[src/rtl/seven_seg_scan.sv]
// Four-digit multiplexed display scanner with a double-buffered value.
// New values wait in a pending buffer and are committed only at frame end.
//
// Ports:
//   clk       rising-edge clock
//   rst_n     synchronous active-low reset
//   din       four nibbles, din[3:0] is digit 0 (rightmost)
//   blank     per-digit dark mask, captured together with din
//   load      one-cycle strobe that captures din/blank into the pending buffer
//   digit     nibble of the digit currently lit
//   an        active-low anode enables, at most one bit low
//   load_ack  one-cycle pulse after a pending value is committed
module seven_seg_scan #(
  parameter int unsigned REFRESH_DIV = 100000
) (
  input  logic        clk,
  input  logic        rst_n,
  input  logic [15:0] din,
  input  logic [3:0]  blank,
  input  logic        load,
  output logic [3:0]  digit,
  output logic [3:0]  an,
  output logic        load_ack
);

  localparam int unsigned CW = $clog2(REFRESH_DIV);
  localparam logic [CW-1:0] LAST = CW'(REFRESH_DIV - 1);
  localparam logic [CW-1:0] ONE  = CW'(1);

  typedef enum logic [1:0] {D0, D1, D2, D3} state_e;

  state_e        state_q, state_d;
  logic [CW-1:0] cnt_q, cnt_d;
  logic [15:0]   act_val_q, act_val_d;
  logic [3:0]    act_blank_q, act_blank_d;
  logic [15:0]   pend_val_q, pend_val_d;
  logic [3:0]    pend_blank_q, pend_blank_d;
  logic          pend_q, pend_d;
  logic          ack_q, ack_d;
  logic [3:0]    digit_q, digit_d;
  logic [3:0]    an_q, an_d;
  logic          tick;
  logic          commit;

  assign tick   = (cnt_q == LAST);
  assign commit = tick && (state_q == D3) && pend_q;

  always_comb begin
    cnt_d        = tick ? '0 : cnt_q + ONE;
    state_d      = state_q;
    act_val_d    = act_val_q;
    act_blank_d  = act_blank_q;
    pend_val_d   = pend_val_q;
    pend_blank_d = pend_blank_q;
    pend_d       = pend_q & ~commit;
    ack_d        = commit;

    if (tick) begin
      unique case (state_q)
        D0: state_d = D1;
        D1: state_d = D2;
        D2: state_d = D3;
        D3: state_d = D0;
      endcase
    end

    if (commit) begin
      act_val_d   = pend_val_q;
      act_blank_d = pend_blank_q;
    end

    // A load on the commit cycle refills the buffer just emptied.
    if (load) begin
      pend_val_d   = din;
      pend_blank_d = blank;
      pend_d       = 1'b1;
    end

    // Outputs are registered from next-state so they line up with state_q.
    digit_d = 4'h0;
    an_d    = 4'b1111;
    unique case (state_d)
      D0: begin
        digit_d = act_val_d[3:0];
        an_d    = act_blank_d[0] ? 4'b1111 : 4'b1110;
      end
      D1: begin
        digit_d = act_val_d[7:4];
        an_d    = act_blank_d[1] ? 4'b1111 : 4'b1101;
      end
      D2: begin
        digit_d = act_val_d[11:8];
        an_d    = act_blank_d[2] ? 4'b1111 : 4'b1011;
      end
      D3: begin
        digit_d = act_val_d[15:12];
        an_d    = act_blank_d[3] ? 4'b1111 : 4'b0111;
      end
    endcase
  end

  always_ff @(posedge clk) begin
    if (!rst_n) begin
      state_q      <= D0;
      cnt_q        <= '0;
      act_val_q    <= 16'h0000;
      act_blank_q  <= 4'b1111;
      pend_val_q   <= 16'h0000;
      pend_blank_q <= 4'b0000;
      pend_q       <= 1'b0;
      ack_q        <= 1'b0;
      digit_q      <= 4'h0;
      an_q         <= 4'b1111;
    end else begin
      state_q      <= state_d;
      cnt_q        <= cnt_d;
      act_val_q    <= act_val_d;
      act_blank_q  <= act_blank_d;
      pend_val_q   <= pend_val_d;
      pend_blank_q <= pend_blank_d;
      pend_q       <= pend_d;
      ack_q        <= ack_d;
      digit_q      <= digit_d;
      an_q         <= an_d;
    end
  end

  assign digit    = digit_q;
  assign an       = an_q;
  assign load_ack = ack_q;

endmodule
[config.mk]
export PLATFORM = ihp-sg13g2
export DESIGN_NAME = seven_seg_scan
export DESIGN_NICKNAME = d
export VERILOG_FILES = /design/src/rtl/seven_seg_scan.sv
export SDC_FILE = /design/constraint.sdc
export NUM_CORES = 1
export LEC_CHECK = 0
export BUFFER_PORTS_ARGS = -buffer_cell sg13g2_buf_1
export CAP_MARGIN = 20
export CORE_MARGIN = 22
export CORE_UTILIZATION = 55
export CTS_BUF_LIST = sg13g2_buf_4 sg13g2_buf_8 sg13g2_buf_16
export DETAILED_ROUTE_END_ITERATION = 6
export PLACE_DENSITY = 0.74
export SLEW_MARGIN = 15
export SYNTH_ARGS = -nofsm -noshare
export SYNTH_HDL_FRONTEND = slang
export SYNTH_SLANG_ARGS = --single-unit
[constraint.sdc]
create_clock -name clk -period 1.75 [get_ports clk]
set_input_delay 0.175 -clock clk [delete_from_list [all_inputs] [get_ports clk]]
set_output_delay 0.175 -clock clk [all_outputs]
set_load 0.005 [all_outputs]
Word-level counts from Yosys, hierarchy flattened:

Index checks and enable logic that the tools add are counted.

* register bits: 69
* input bits: 23
* logic and storage cells: 37

* add/subtract/negate cells: 1
* eq/ne operators: 7
* muxes and demuxes: 11
* bitwise gates (word level): 3
* reduce and logical (&&, ||, !) cells: 5

Operators with widths (number)
* 4-bit case mux with 4 select lines: 2
* 17-bit by 1-bit adder with 17-bit output (second input constant): 1
* 17-bit equality test (second input constant): 1
* 16-bit 2-to-1 mux: 1
* 2-bit equality test (second input constant): 4
* 4-bit 2-to-1 mux: 2
* 2-bit case mux with 4 select lines: 1
* 2-bit by 1-bit equality test with 1-bit output (second input constant): 2
* 2-bit zero test: 2
* 2-bit 2-to-1 mux: 2
* 3-bit 2-to-1 mux: 1
* 1-bit logical AND: 2
* 1-bit 2-to-1 mux: 2
* 1-bit inverter: 2
* 2-bit OR reduction: 1
* 1-bit AND: 1

Logic depth before layout (Yosys ltp):

Gate-level depths: netlist (run 1).

* word-level depth: 6
* depth in mapped cells: 7
* mapped depth without buffers: 5

Least setup slack after synthesis (run 1):

Ideal clock, no wire load.

* path kind: reg-to-reg
* start: register cnt_q[1]
* end: register an_q[1] (netlist: an[1])
* data arrival time: 1.066 ns
* required time: 1.626 ns
* setup slack: 0.560 ns
* cell stages (with the launch flop): 6
* path buffers: 0
* clock period less this slack: 1.190 ns
* cell sequence: dfrbpq_1 and4_1 nand4_1 nor3_1 xnor2_1 or4_1

* cells in the longest elaborated chain, start to end: 6
* elaborated cells on any way between the ends: 11

Ends and longest elaborated chain
* start, declared: RTL line 33 `logic [CW-1:0] cnt_q, cnt_d;`
* start signal, assigned: RTL line 116 `cnt_q <= cnt_d;`
* 17-bit equality test *: RTL line 45 `assign tick = (cnt_q == LAST);`
* 1-bit logical AND (2 in a row): RTL line 46 `assign commit = tick && (state_q == D3) && pend_q;`
* 4-bit 2-to-1 mux: RTL line 67 `if (commit) begin`
* 2-bit 2-to-1 mux: RTL line 89 `an_d = act_blank_d[1] ? 4'b1111 : 4'b1101;`
* 4-bit case mux with 4 select lines *: RTL line 82 `unique case (state_d)`
* end signal, assigned: RTL line 124 `an_q <= an_d;`
* end, declared: RTL line 41 `logic [3:0] an_q, an_d;`

Mark *: on every way between the ends. The rest lies on a longest branch, timed or not.
A chain may end at the register's enable or synchronous reset.

Final worst setup path (run 1):

* start: register cnt_q[1]
* end: register act_val_q[6]

* cells in the longest elaborated chain, start to end: 4

Ends and longest elaborated chain
* 17-bit equality test: RTL line 45
* 1-bit logical AND (2 in a row): RTL line 46
* 16-bit 2-to-1 mux: RTL line 67
* end signal, assigned: RTL line 117 `act_val_q <= act_val_d;`
* end, declared: RTL line 34 `logic [15:0] act_val_q, act_val_d;`

No other way between the ends.

==> summary.txt, run 1 <==
Synth Warn # - 1
Post-route ant nets - 0
DP Area - 6740 µm²
Largest net degree at the start of global routing - 17
Fin Clk Skew - 0.00527 ns
Hold Fails Final Rpt - 0
Combinational Power Share - 0.028
Hold_sp - load
Wire length of the first global-routing pass - 16.9 mm
Clk slew on worst S/H paths - 0.03 ns
Initial drt markers - 109
Starting Density - 0.564
Unrepaired setup endpoints after global routing - false
Tapcells - 0
Slew @ Worst Pin - 0.428 ns
Pint - 3.61 mW
Reg2Reg Setup Slack - 0.22 ns
Mean post-synth cell area - 17.0 µm²
Critical R2R Launch - cnt_q[1]
Unique masters post-synth - 27
CP Launch Type - register
Worst Hold Path EP - pend_val_q[3]
Critical Path End Type - register
Dpl cells - 456
Share of post-route cells with drive strength above 1 - 0.0393
Crit Path Category - reg -> reg
Filler cells - 455
Vias per inst - 5.22
Violated checks - fanout limit
I/O Buffers - 31
Wl on Metal2 - 5.55 mm
TNS Setup - 0 ns
Slew Viols, Final - 0
Worst skew pair latency - 0.46 ns
Seq cells post-synth - 69
FP Rows - 27
Sw power - 618 µW
Flop pwr share - 0.510
Setup bufs post-CTS - 0
Crit Path Max Fanout - 8
Post-route cell area - 7950 µm²
Remaining DRCs - 0
Antenna violations before repair - 0
Global route overflow - 0
R2R Path End - act_val_q[6]
Clk pwr share - 0.462
Max-cap viol count - 0
Outcome - finished with violations
Hold Path Class - in -> reg
Chip Height - 148 µm
Buf/Inv on CP - 1
GP Congestion - 0.497
H-tree depth - 4
Commonest non-fill, non-tap cell in the layout - nand2_1
CP max stage delay - 0.40 ns
Layout area overhead - 32.7%
Post-Route WL - 10.4 mm
Sequential cell area - 3380 µm²
Num CTS Buffers - 17
Critical path required time - 2.08 ns
Tmin final - 1.53 ns
Sw Share - 0.146
Metal4 routed wirelength - 340 µm
# setup viols final - 0
DP Wirelength - 7.22 mm
Top Ports - 32
Die area - 22000 µm²
Vias in the first global route - 2752
Fin cells - 509
First-pass DRT Iterations - 4
Mapped Area - 5990 µm²
Crit path cell chain - and4_1, nand2_2, nor4_2, buf_1, nand2_1, a21oi_1
Clk sink count - 69
Clock Tree Buf Depth - 2
Final period util - 0.876
Final layout net count - 523
Area of the multi-input gates - 2430 µm²
Core Area - 10600 µm²
Worst path slowest cell - nor4_2
Sequential share of the synthesized area - 0.564
Max frequency - 652 MHz
Die width - 148 µm
Rel. slew slack - 0.829
CP Data Arrival Time - 1.87 ns
Worst Reg-to-Reg Cells - 6
Total GRT Usage - 0.0696
CTS tree - built
VDD IR max - 0.00444 V
Ant. Diodes - 0
Via count - 2659
Most frequent cells in the layout - nand2_1, dfrbpq_1, tiehi, buf_1, a21oi_1
Post-Synthesis Cells - 352
Hold Path Stages - 4
Root Driver - buf_4
Metal3 routed WL - 4.43 mm
Pwr dens - 531 nW/µm²
Leak Pwr - 221 nW
WL/cell - 20.3 µm
Max-fanout violation count - 1
Top delay family on crit path - simple AND/OR/NAND/NOR gates
Setup crit start - cnt_q[1]
[layout make-up]
cell class                      instances  area share
Sequential cell                        69       0.425
Multi-Input combinational cell        258       0.306
Timing Repair Buffer                   82       0.103
Clock buffer                           17      0.0931
Tie cell                               69      0.0630
Clock inverter                         11     0.00753
Inverter                                3     0.00205
[sequential cells by signal (all words and copies together), names as in the netlist]
register and cells:
pend_blank_q 4, cnt_q 17, load_ack 1, digit 4, act_val_q 16, act_blank_q 4
pend_q 1, pend_val_q 16, state_q 2, an 4
[synthesized netlist by cell type, drive strengths merged]
| cell type | instances | share of area |
|---|---|---|
| nand3b | 1 | 0.0021 |
| dfrbpq | 69 | 0.56 |
| nor2 | 27 | 0.033 |
| nor2b | 8 | 0.012 |
| mux2 | 13 | 0.039 |
| nor4 | 2 | 0.0054 |
| a21oi | 54 | 0.082 |
| or3 | 3 | 0.0064 |
| buf | 21 | 0.026 |
| a21o | 1 | 0.0021 |
| inv | 3 | 0.0027 |
| xor2 | 12 | 0.029 |
| and4 | 1 | 0.0024 |
| nand2 | 76 | 0.093 |
| o21ai | 7 | 0.011 |
| and2 | 1 | 0.0015 |
| or4 | 1 | 0.0024 |
| nor3 | 6 | 0.010 |
| nand3 | 12 | 0.018 |
| nand2b | 22 | 0.033 |
| nand4 | 5 | 0.0091 |
| tiehi | 1 | 0.0012 |
| xnor2 | 6 | 0.015 |
[per-stage QoR]
| stage | hold WS [ns] | power (mW) | worst slack [ns] | utilization |
|---|---|---|---|---|
| finish | 0.123 | 4.23 | 0.217 | 0.748 |
| global route | 0.132 | 4.35 | 0.104 | 0.748 |
| CTS | 0.101 | 4.26 | 0.240 | 0.748 |
| detailed placement | 0.291 | 2.26 | 0.254 | 0.634 |
| global placement | 0.288 | 2.25 | 0.274 | 0.634 |
| floorplan | 0.277 | 2.23 | 0.560 | - |
[tightest hold or removal path, delay by kind of cell]
kind | cells | cell delay, ns
AOI/OAI and AO/OA | 1 | 0.05
buffers and inverters | 2 | 0.27
and+or+nand+nor | 1 | 0.05
[cell families after synthesis]
logic type	count (synthesis)	synth area share
compound gates	62	0.0945
xor+xnor	18	0.0436
buf+inv	24	0.0288
flops	69	0.564
mux	13	0.0394
other cells	1	0.00121
simple gates	165	0.229
[routing by layer]
| metal | GRT usage | share of wire |
|---|---|---|
| Metal5 | 0 | 0.0027 |
| Metal4 | 0.00234 | 0.033 |
| Metal3 | 0.109 | 0.43 |
| Metal2 | 0.175 | 0.54 |
[timing repair]
action / CTS / global route
gates resized for setup: 0 / 0
hold buffers: 25 / 0
hold endpoints to repair: 23 / 0
[worst max path at each step]
stage                                end  depth (start not counted)
final                       act_val_q[6]                          6
after global routing      act_blank_q[1]                          6
after CTS                   act_val_q[6]                          6
after detailed placement   act_val_q[14]                          6
after global placement    act_blank_q[2]                          6
after floorplan                    an[1]                          5
[power groups by stage]
stage	sequential [mW]	clock, mW	combinational, mW
3_5_place_dp	2.18	0	0.0799
2_1_floorplan	2.17	0	0.0551
3_3_place_gp	2.18	0	0.0773
4_1_cts	2.15	1.99	0.114
5_1_grt	2.16	2.06	0.133
6_report	2.15	1.95	0.118
(Power assumes the default switching activity.)
==> run 2, diff against run 1 <==
Settings changed: ABC_AREA set to 1, PLACE_DENSITY 0.74 to 0.75.
==> run 2 against run 1 <==
The run still ends with fanout limit unresolved. First-iteration DRC count is 34% higher. Routed wire length decreased by 2.7%. Design area shrank 3.7%.
==> summary.txt, run 2 <==
Max FFs per register - 17 (unchanged)
Seq cells post-synth - 69 (unchanged)
Leak Pwr - 202 nW (was 221 nW)
Core Area - 9950 µm² (was 10600 µm²)
Yosys top cell area share - 0.596 (was 0.564)
Remaining DRCs - 0 (unchanged)
Critical R2R Launch - cnt_q[2] (was cnt_q[1])
Metal4 routed wirelength - 352 µm (was 340 µm)
Final layout net count - 521 (was 523)
Max-cap viol count - 0 (unchanged)
CTS-repair resized insts - 0 (unchanged)
Post-synth top cells - dfrbpq_1, nand2_1, inv_1 (was nand2_1, dfrbpq_1, a21oi_1)
Mapped Area - 5680 µm² (was 5990 µm²)
Hold Fails Final Rpt - 0 (unchanged)
Tapcells - 0 (unchanged)
Slew @ Worst Pin - 0.331 ns (was 0.428 ns)
Vias per inst - 5.29 (was 5.22)
Worst skew pair latency - 0.46 ns (about the same)
Fin Clk Skew - 0.00341 ns (was 0.00527 ns)
Flop pwr share - 0.507 (was 0.510)
CP Launch Type - register (unchanged)
Util after Layout - 0.770 (was 0.748)
Wire length of the first global-routing pass - 16.4 mm (was 16.9 mm)
Sequential cell area - 3380 µm² (unchanged)
Unrepaired setup endpoints after global routing - false (unchanged)
Sw Share - 0.150 (was 0.146)
Layout area overhead - 35.0% (was 32.7%)
Combinational Power Share - 0.031 (was 0.028)
Chip Height - 146 µm (was 148 µm)
Vias in the first global route - 2736 (was 2752)
Pint - 3.61 mW (about the same)
Pre-CTS WS - 0.161 ns (was 0.254 ns)
Post-route ant nets - 0 (unchanged)
Clk sink count - 69 (unchanged)
Die area - 21200 µm² (was 22000 µm²)
Area of the multi-input gates - 1950 µm² (was 2430 µm²)
VDD IR max - 0.00432 V (was 0.00444 V)
Hold Path Class - in -> reg (unchanged)
H-tree depth - 4 (unchanged)
Post-route cell area - 7660 µm² (was 7950 µm²)
Max-fanout violation count - 1 (unchanged)
DP Wirelength - 6.86 mm (was 7.22 mm)
Global route overflow - 0 (unchanged)
CP Data Arrival Time - 1.91 ns (was 1.87 ns)
Top Registers - cnt_q: 17 flops, act_val_q: 16 flops, pend_val_q: 16 flops (unchanged)
TNS Setup - 0 ns (unchanged)
Unique masters post-synth - 25 (was 27)
Max frequency - 636 MHz (was 652 MHz)
Clk pwr share - 0.462 (about the same)
Tmin final - 1.57 ns (was 1.53 ns)
Num CTS Buffers - 17 (unchanged)
Critical Path End Type - register (unchanged)
Antenna violations before repair - 0 (unchanged)
Dominant cells by area after synthesis - dfrbpq_1, nand2_1, a21oi_1 (unchanged)
Largest area contributor in the netlist - dfrbpq_1 (unchanged)
Top Ports - 32 (unchanged)
Root Driver - buf_4 (unchanged)
Post-Route WL - 10.1 mm (was 10.4 mm)
Total power - 4.25 mW (was 4.23 mW)
Sw power - 637 µW (was 618 µW)
Initial drt markers - 146 (was 109)
Die width - 146 µm (was 148 µm)
WL/cell - 19.9 µm (was 20.3 µm)
Setup crit start - cnt_q[2] (was cnt_q[1])
FP Rows - 26 (was 27)
Fin cells - 507 (was 509)
Final period util - 0.898 (was 0.876)
Largest Register - cnt_q (unchanged)
Crit Path Category - reg -> reg (unchanged)
Critical Path End - digit[1] (was act_val_q[6])
Largest net degree at the start of global routing - 17 (unchanged)
Worst Reg-to-Reg Cells - 10 (was 6)
Reg2Reg Setup Slack - 0.18 ns (was 0.22 ns)
Dpl cells - 454 (was 456)
# setup viols final - 0 (unchanged)
Post-Synthesis Cells - 346 (was 352)
GP Congestion - 0.512 (was 0.497)
Total GRT Usage - 0.0696 (about the same)
Hold slack - 0.0623 ns (was 0.123 ns)
Clk slew on worst S/H paths - 0.03 ns (about the same)
Pwr dens - 555 nW/µm² (was 531 nW/µm²)
I/O Buffers - 31 (unchanged)
Rel. slew slack - 0.868 (was 0.829)
Most common cell in the netlist - dfrbpq_1 (was nand2_1)
Starting Density - 0.570 (was 0.564)
Synth Warn # - 1 (unchanged)
Share of post-route cells with drive strength above 1 - 0.0533 (was 0.0393)
Crit Path Max Fanout - 5 (was 8)
Sequential share of the synthesized area - 0.596 (was 0.564)
CTS tree - built (unchanged)
Most frequent cells in the layout - dfrbpq_1, tiehi, nand2_1, buf_1, inv_1 (was nand2_1, dfrbpq_1, tiehi, buf_1, a21oi_1)
Top_reg_cell synth - dfrbpq_1 (unchanged)
DP Area - 6460 µm² (was 6740 µm²)
Violated checks - fanout limit (unchanged)
Filler cells - 392 (was 455)
Mean post-synth cell area - 16.4 µm² (was 17.0 µm²)
Setup WS post-layout - 0.179 ns (was 0.217 ns)
Metal3 routed WL - 4.61 mm (was 4.43 mm)
Via count - 2681 (was 2659)
Outcome - finished with violations (unchanged)
Slew Viols, Final - 0 (unchanged)
DR top layer - Metal4 (was Metal5)
R2R Path End - digit[1] (was act_val_q[6])
Ant. Diodes - 0 (unchanged)
Clock Tree Buf Depth - 2 (unchanged)
Critical path required time - 2.08 ns (about the same)
Wl on Metal2 - 5.12 mm (was 5.55 mm)
First-pass DRT Iterations - 4 (unchanged)
[run 2: cell count changes after synthesis, moves of 8 or more]
cell / before / now
buf_1: 19 / 11
and3_1: 0 / 8
xor2_1: 12 / 0
inv_1: 3 / 38
nor3_1: 5 / 18
nand2_1: 75 / 54
o21ai_1: 7 / 26
nand2b_1: 22 / 10
mux2_1: 13 / 0
a21oi_1: 54 / 31
[run 2: final cells by class]
type                    count  area share
inverters                  39      0.0294
repair buffers             79       0.105
tie cells                  69      0.0654
clock inverters            11     0.00781
clock buffers              17      0.0966
multi-input cells         223       0.255
flip-flops and latches     69       0.441
[run 2: what timing repair did]
action | in CTS | in global routing
endpoints found under the setup margin | 0 | 4
hold buffers | 24 | 0
setup buffers | 0 | 1
endpoints found under the hold margin | 22 | 0
[run 2: worst min-delay path by stage]
| stage | startpoint | to | slack [ns] | depth (start not counted) |
|---|---|---|---|---|
| floorplan | cnt_q[0] | cnt_q[0] | 0.26 | 1 |
| global placement | cnt_q[0] | cnt_q[0] | 0.27 | 1 |
| detailed placement | cnt_q[0] | cnt_q[0] | 0.28 | 1 |
| CTS | load | pend_val_q[9] | 0.03 | 3 |
| global route | load | pend_val_q[8] | 0.04 | 3 |
| finish | load | pend_val_q[9] | 0.06 | 3 |
[run 2: critical path, stage by stage, from the launching register on]
cell	delay, ns
dfrbpq_1	0.24
inv_8	0.04
nor3_2	0.10
buf_1	0.13
nand4_1	0.18
xnor2_1	0.21
nor2b_1	0.28
nand2_1	0.13
nand2_1	0.06
nor2_1	0.04
nor2_1	0.05
[run 2: metal layers]
metal,vias to the layer above,global-route usage
Metal5,-,0
Metal4,0,0.00174
Metal3,71,0.111
Metal2,1182,0.173
Metal1,1428,-
[run 2: cell families after synthesis]
logic type,synth area share
AND/OR/NAND/NOR,0.247
flip-flops,0.596
AO/OA/AOI/OAI,0.0911
buffers and inverters,0.0595
XOR/XNOR,0.00512
other,0.00128
[run 2: power by group through the flow]
| stage | Sequential (mW) | Combinational [mW] | Clock (mW) |
|---|---|---|---|
| 6_report | 2.15 | 0.133 | 1.96 |
| 5_1_grt | 2.15 | 0.149 | 2.06 |
| 4_1_cts | 2.15 | 0.124 | 1.99 |
| 3_5_place_dp | 2.17 | 0.0901 | 0 |
| 3_3_place_gp | 2.17 | 0.0879 | 0 |
| 2_1_floorplan | 2.17 | 0.0606 | 0 |
==> run 3, diff against run 2 <==
Settings changed: SETUP_SLACK_MARGIN set to 0.5.
==> run 3 against run 2 <==
Register-to-register slack improved by 0.05 ns. Via count rose by 3.4%. Design area rose by 7.7%. Combinational power rose by 6%. Hold slack got worse by 0.020 ns. The run still ends with fanout limit unresolved. Clock power barely moved. First-iteration DRC count fell by 32%. Clock skew rose by 0.0033 ns.
==> summary.txt, run 3 (same netlist as run 2, synthesis figures left out) <==
Hold_sp - load (unchanged)
Commonest non-fill, non-tap cell in the layout - buf_1
VDD IR max - 0.00675 V (was 0.00432 V)
Clk sink count - 69 (unchanged)
Final period util - 0.868 (was 0.898)
Max-cap viol count - 0 (unchanged)
Num CTS Buffers - 17 (unchanged)
Sequential cell area - 3390 µm² (was 3380 µm²)
Antenna violations before repair - 0 (unchanged)
Final layout net count - 560 (was 521)
Global route overflow - 0 (unchanged)
Root Driver - buf_4 (unchanged)
First-pass DRT Iterations - 4 (unchanged)
Reg2Reg Setup Slack - 0.23 ns (was 0.18 ns)
Largest net degree at the start of global routing - 17 (unchanged)
Clk slew on worst S/H paths - 0.03 ns (about the same)
Worst Reg-to-Reg Cells - 15 (was 10)
Max-fanout violation count - 1 (unchanged)
Worst Hold Path EP - pend_blank_q[2] (was pend_val_q[9])
FP Rows - 26 (unchanged)
Top Registers - cnt_q: 17 flops, act_val_q: 16 flops, pend_val_q: 16 flops (unchanged)
Rel. slew slack - 0.869 (was 0.868)
Initial drt markers - 99 (was 146)
Tapcells - 0 (unchanged)
Hold Fails Final Rpt - 0 (unchanged)
Critical Path End Type - register (unchanged)
CP Launch Type - register (unchanged)
Remaining DRCs - 0 (unchanged)
I/O Buffers - 31 (unchanged)
Hold slack - 0.0425 ns (was 0.0623 ns)
CTS tree - built (unchanged)
Total power - 4.27 mW (was 4.25 mW)
Largest Register - cnt_q (unchanged)
Clock Tree Buf Depth - 2 (unchanged)
Layout area overhead - 45.4% (was 35.0%)
Slew Viols, Final - 0 (unchanged)
Tmin final - 1.52 ns (was 1.57 ns)
# setup viols final - 0 (unchanged)
Total GRT Usage - 0.0692 (was 0.0696)
Vias per inst - 5.05 (was 5.29)
Via count - 2773 (was 2681)
WL/cell - 19.8 µm (was 19.9 µm)
Starting Density - 0.570 (unchanged)
Max FFs per register - 17 (unchanged)
DP Wirelength - 6.87 mm (was 6.86 mm)
Critical path required time - 2.09 ns (was 2.08 ns)
Share of post-route cells with drive strength above 1 - 0.168 (was 0.0533)
DP Area - 6460 µm² (about the same)
Fin Clk Skew - 0.00669 ns (was 0.00341 ns)
Pwr dens - 517 nW/µm² (was 555 nW/µm²)
Outcome - finished with violations (unchanged)
Chip Height - 146 µm (unchanged)
Wire length of the first global-routing pass - 16.6 mm (was 16.4 mm)
Violated checks - fanout limit (unchanged)
H-tree depth - 4 (unchanged)
Die area - 21200 µm² (unchanged)
Worst path slowest cell - dfrbpq_2 (was nor2b_1)
Top Ports - 32 (unchanged)
Post-Route WL - 10.9 mm (was 10.1 mm)
Vias in the first global route - 2797 (was 2736)
GP Congestion - 0.532 (was 0.512)
Post-route ant nets - 0 (unchanged)
Slew @ Worst Pin - 0.329 ns (was 0.331 ns)
CP max stage delay - 0.22 ns (was 0.28 ns)
Area of the multi-input gates - 2180 µm² (was 1950 µm²)
Crit path cell chain - inv_8, nor3_2, buf_1, nand2_2, buf_1, nor2_1, nand3_1, nor2_2, buf_1, nand2_2, nand2_1, nand2_1, nand2_1, nor2_2, nor2_1 (was inv_8, nor3_2, buf_1, nand4_1, xnor2_1, nor2b_1, nand2_1, nand2_1, nor2_1, nor2_1)
Hold Path Class - in -> reg (unchanged)
Die width - 146 µm (unchanged)
Ant. Diodes - 0 (unchanged)
Top delay family on crit path - simple AND/OR/NAND/NOR gates (unchanged)
Core Area - 9950 µm² (unchanged)
Post-route cell area - 8250 µm² (was 7660 µm²)
R2R Path End - digit[2] (was digit[1])
Worst skew pair latency - 0.46 ns (about the same)
Hold Path Stages - 4 (was 3)
Buf/Inv on CP - 4 (was 2)
Crit Path Max Fanout - 4 (was 5)
Unrepaired setup endpoints after global routing - true (was false)
Leak Pwr - 175 nW (was 202 nW)
TNS Setup - 0 ns (unchanged)
Filler cells - 349 (was 392)
Critical R2R Launch - cnt_q[2] (unchanged)
Max frequency - 659 MHz (was 636 MHz)
Most frequent cells in the layout - buf_1, tiehi, dfrbpq_1, inv_1, nand2_1 (was dfrbpq_1, tiehi, nand2_1, buf_1, inv_1)
CP Data Arrival Time - 1.86 ns (was 1.91 ns)
Crit Path Category - reg -> reg (unchanged)
## run 3: cell count changes in the layout (fill, tap and decap cells not counted), sizes merged
cell         delta
buf            +41
inv             +3
dlygate4sd3     -2
## run 3: final cells by class
cell class / count / share of cell area
Clock buffer: 17 / 0.0897
Clock inverter: 14 / 0.00923
Inverter: 39 / 0.0284
Multi-Input combinational cell: 223 / 0.265
Sequential cell: 69 / 0.411
Tie cell: 69 / 0.0607
Timing Repair Buffer: 118 / 0.137
## run 3: repair_timing
action / 4_1_cts / 5_1_grt
hold endpoints to repair: 22 / 0
setup buffers: 25 / 19
cloned: 0 / 0
resized for setup: 32 / 34
endpoints found under the setup margin: 34 / 46
pin swaps: 19 / 18
hold buffers: 22 / 0
## run 3: worst min-delay path: stages
cell	delay (ns)
buf_1	0.06
inv_1	0.09
o21ai_1	0.11
a21oi_1	0.04
## run 3: metrics by stage
step / instances / setup slack [ns] / utilization
after detailed placement: 452 / 0.183 / 0.649
final: 549 / 0.232 / 0.829
after floorplan: 414 / 0.370 / -
after global routing: 549 / 0.0737 / 0.829
after global placement: 452 / 0.203 / 0.649
after CTS: 530 / 0.280 / 0.799
## run 3: worst max path at each step
stage | startpoint | slack [ns] | cells past startpoint | to
3_3_place_gp | cnt_q[11] | 0.20 | 12 | digit[0]
5_1_grt | cnt_q[2] | 0.07 | 15 | digit[2]
2_1_floorplan | cnt_q[2] | 0.37 | 9 | cnt_q[16]
4_1_cts | cnt_q[0] | 0.28 | 11 | cnt_q[15]
3_5_place_dp | cnt_q[1] | 0.18 | 12 | digit[2]
6_report | cnt_q[2] | 0.23 | 15 | digit[2]
## run 3: power by group
part	internal, mW	switching (mW)
Clock	1.42	0.552
Sequential	2.15	0.00903
Combinational	0.0578	0.0828
Total	3.62	0.644
## run 3: metal layers
metal,GRT usage,vias up,routed length [µm]
Metal5,0,-,0
Metal4,0.00130,0,401
Metal3,0.115,70,4770
Metal1,-,1516,-
Metal2,0.166,1187,5680
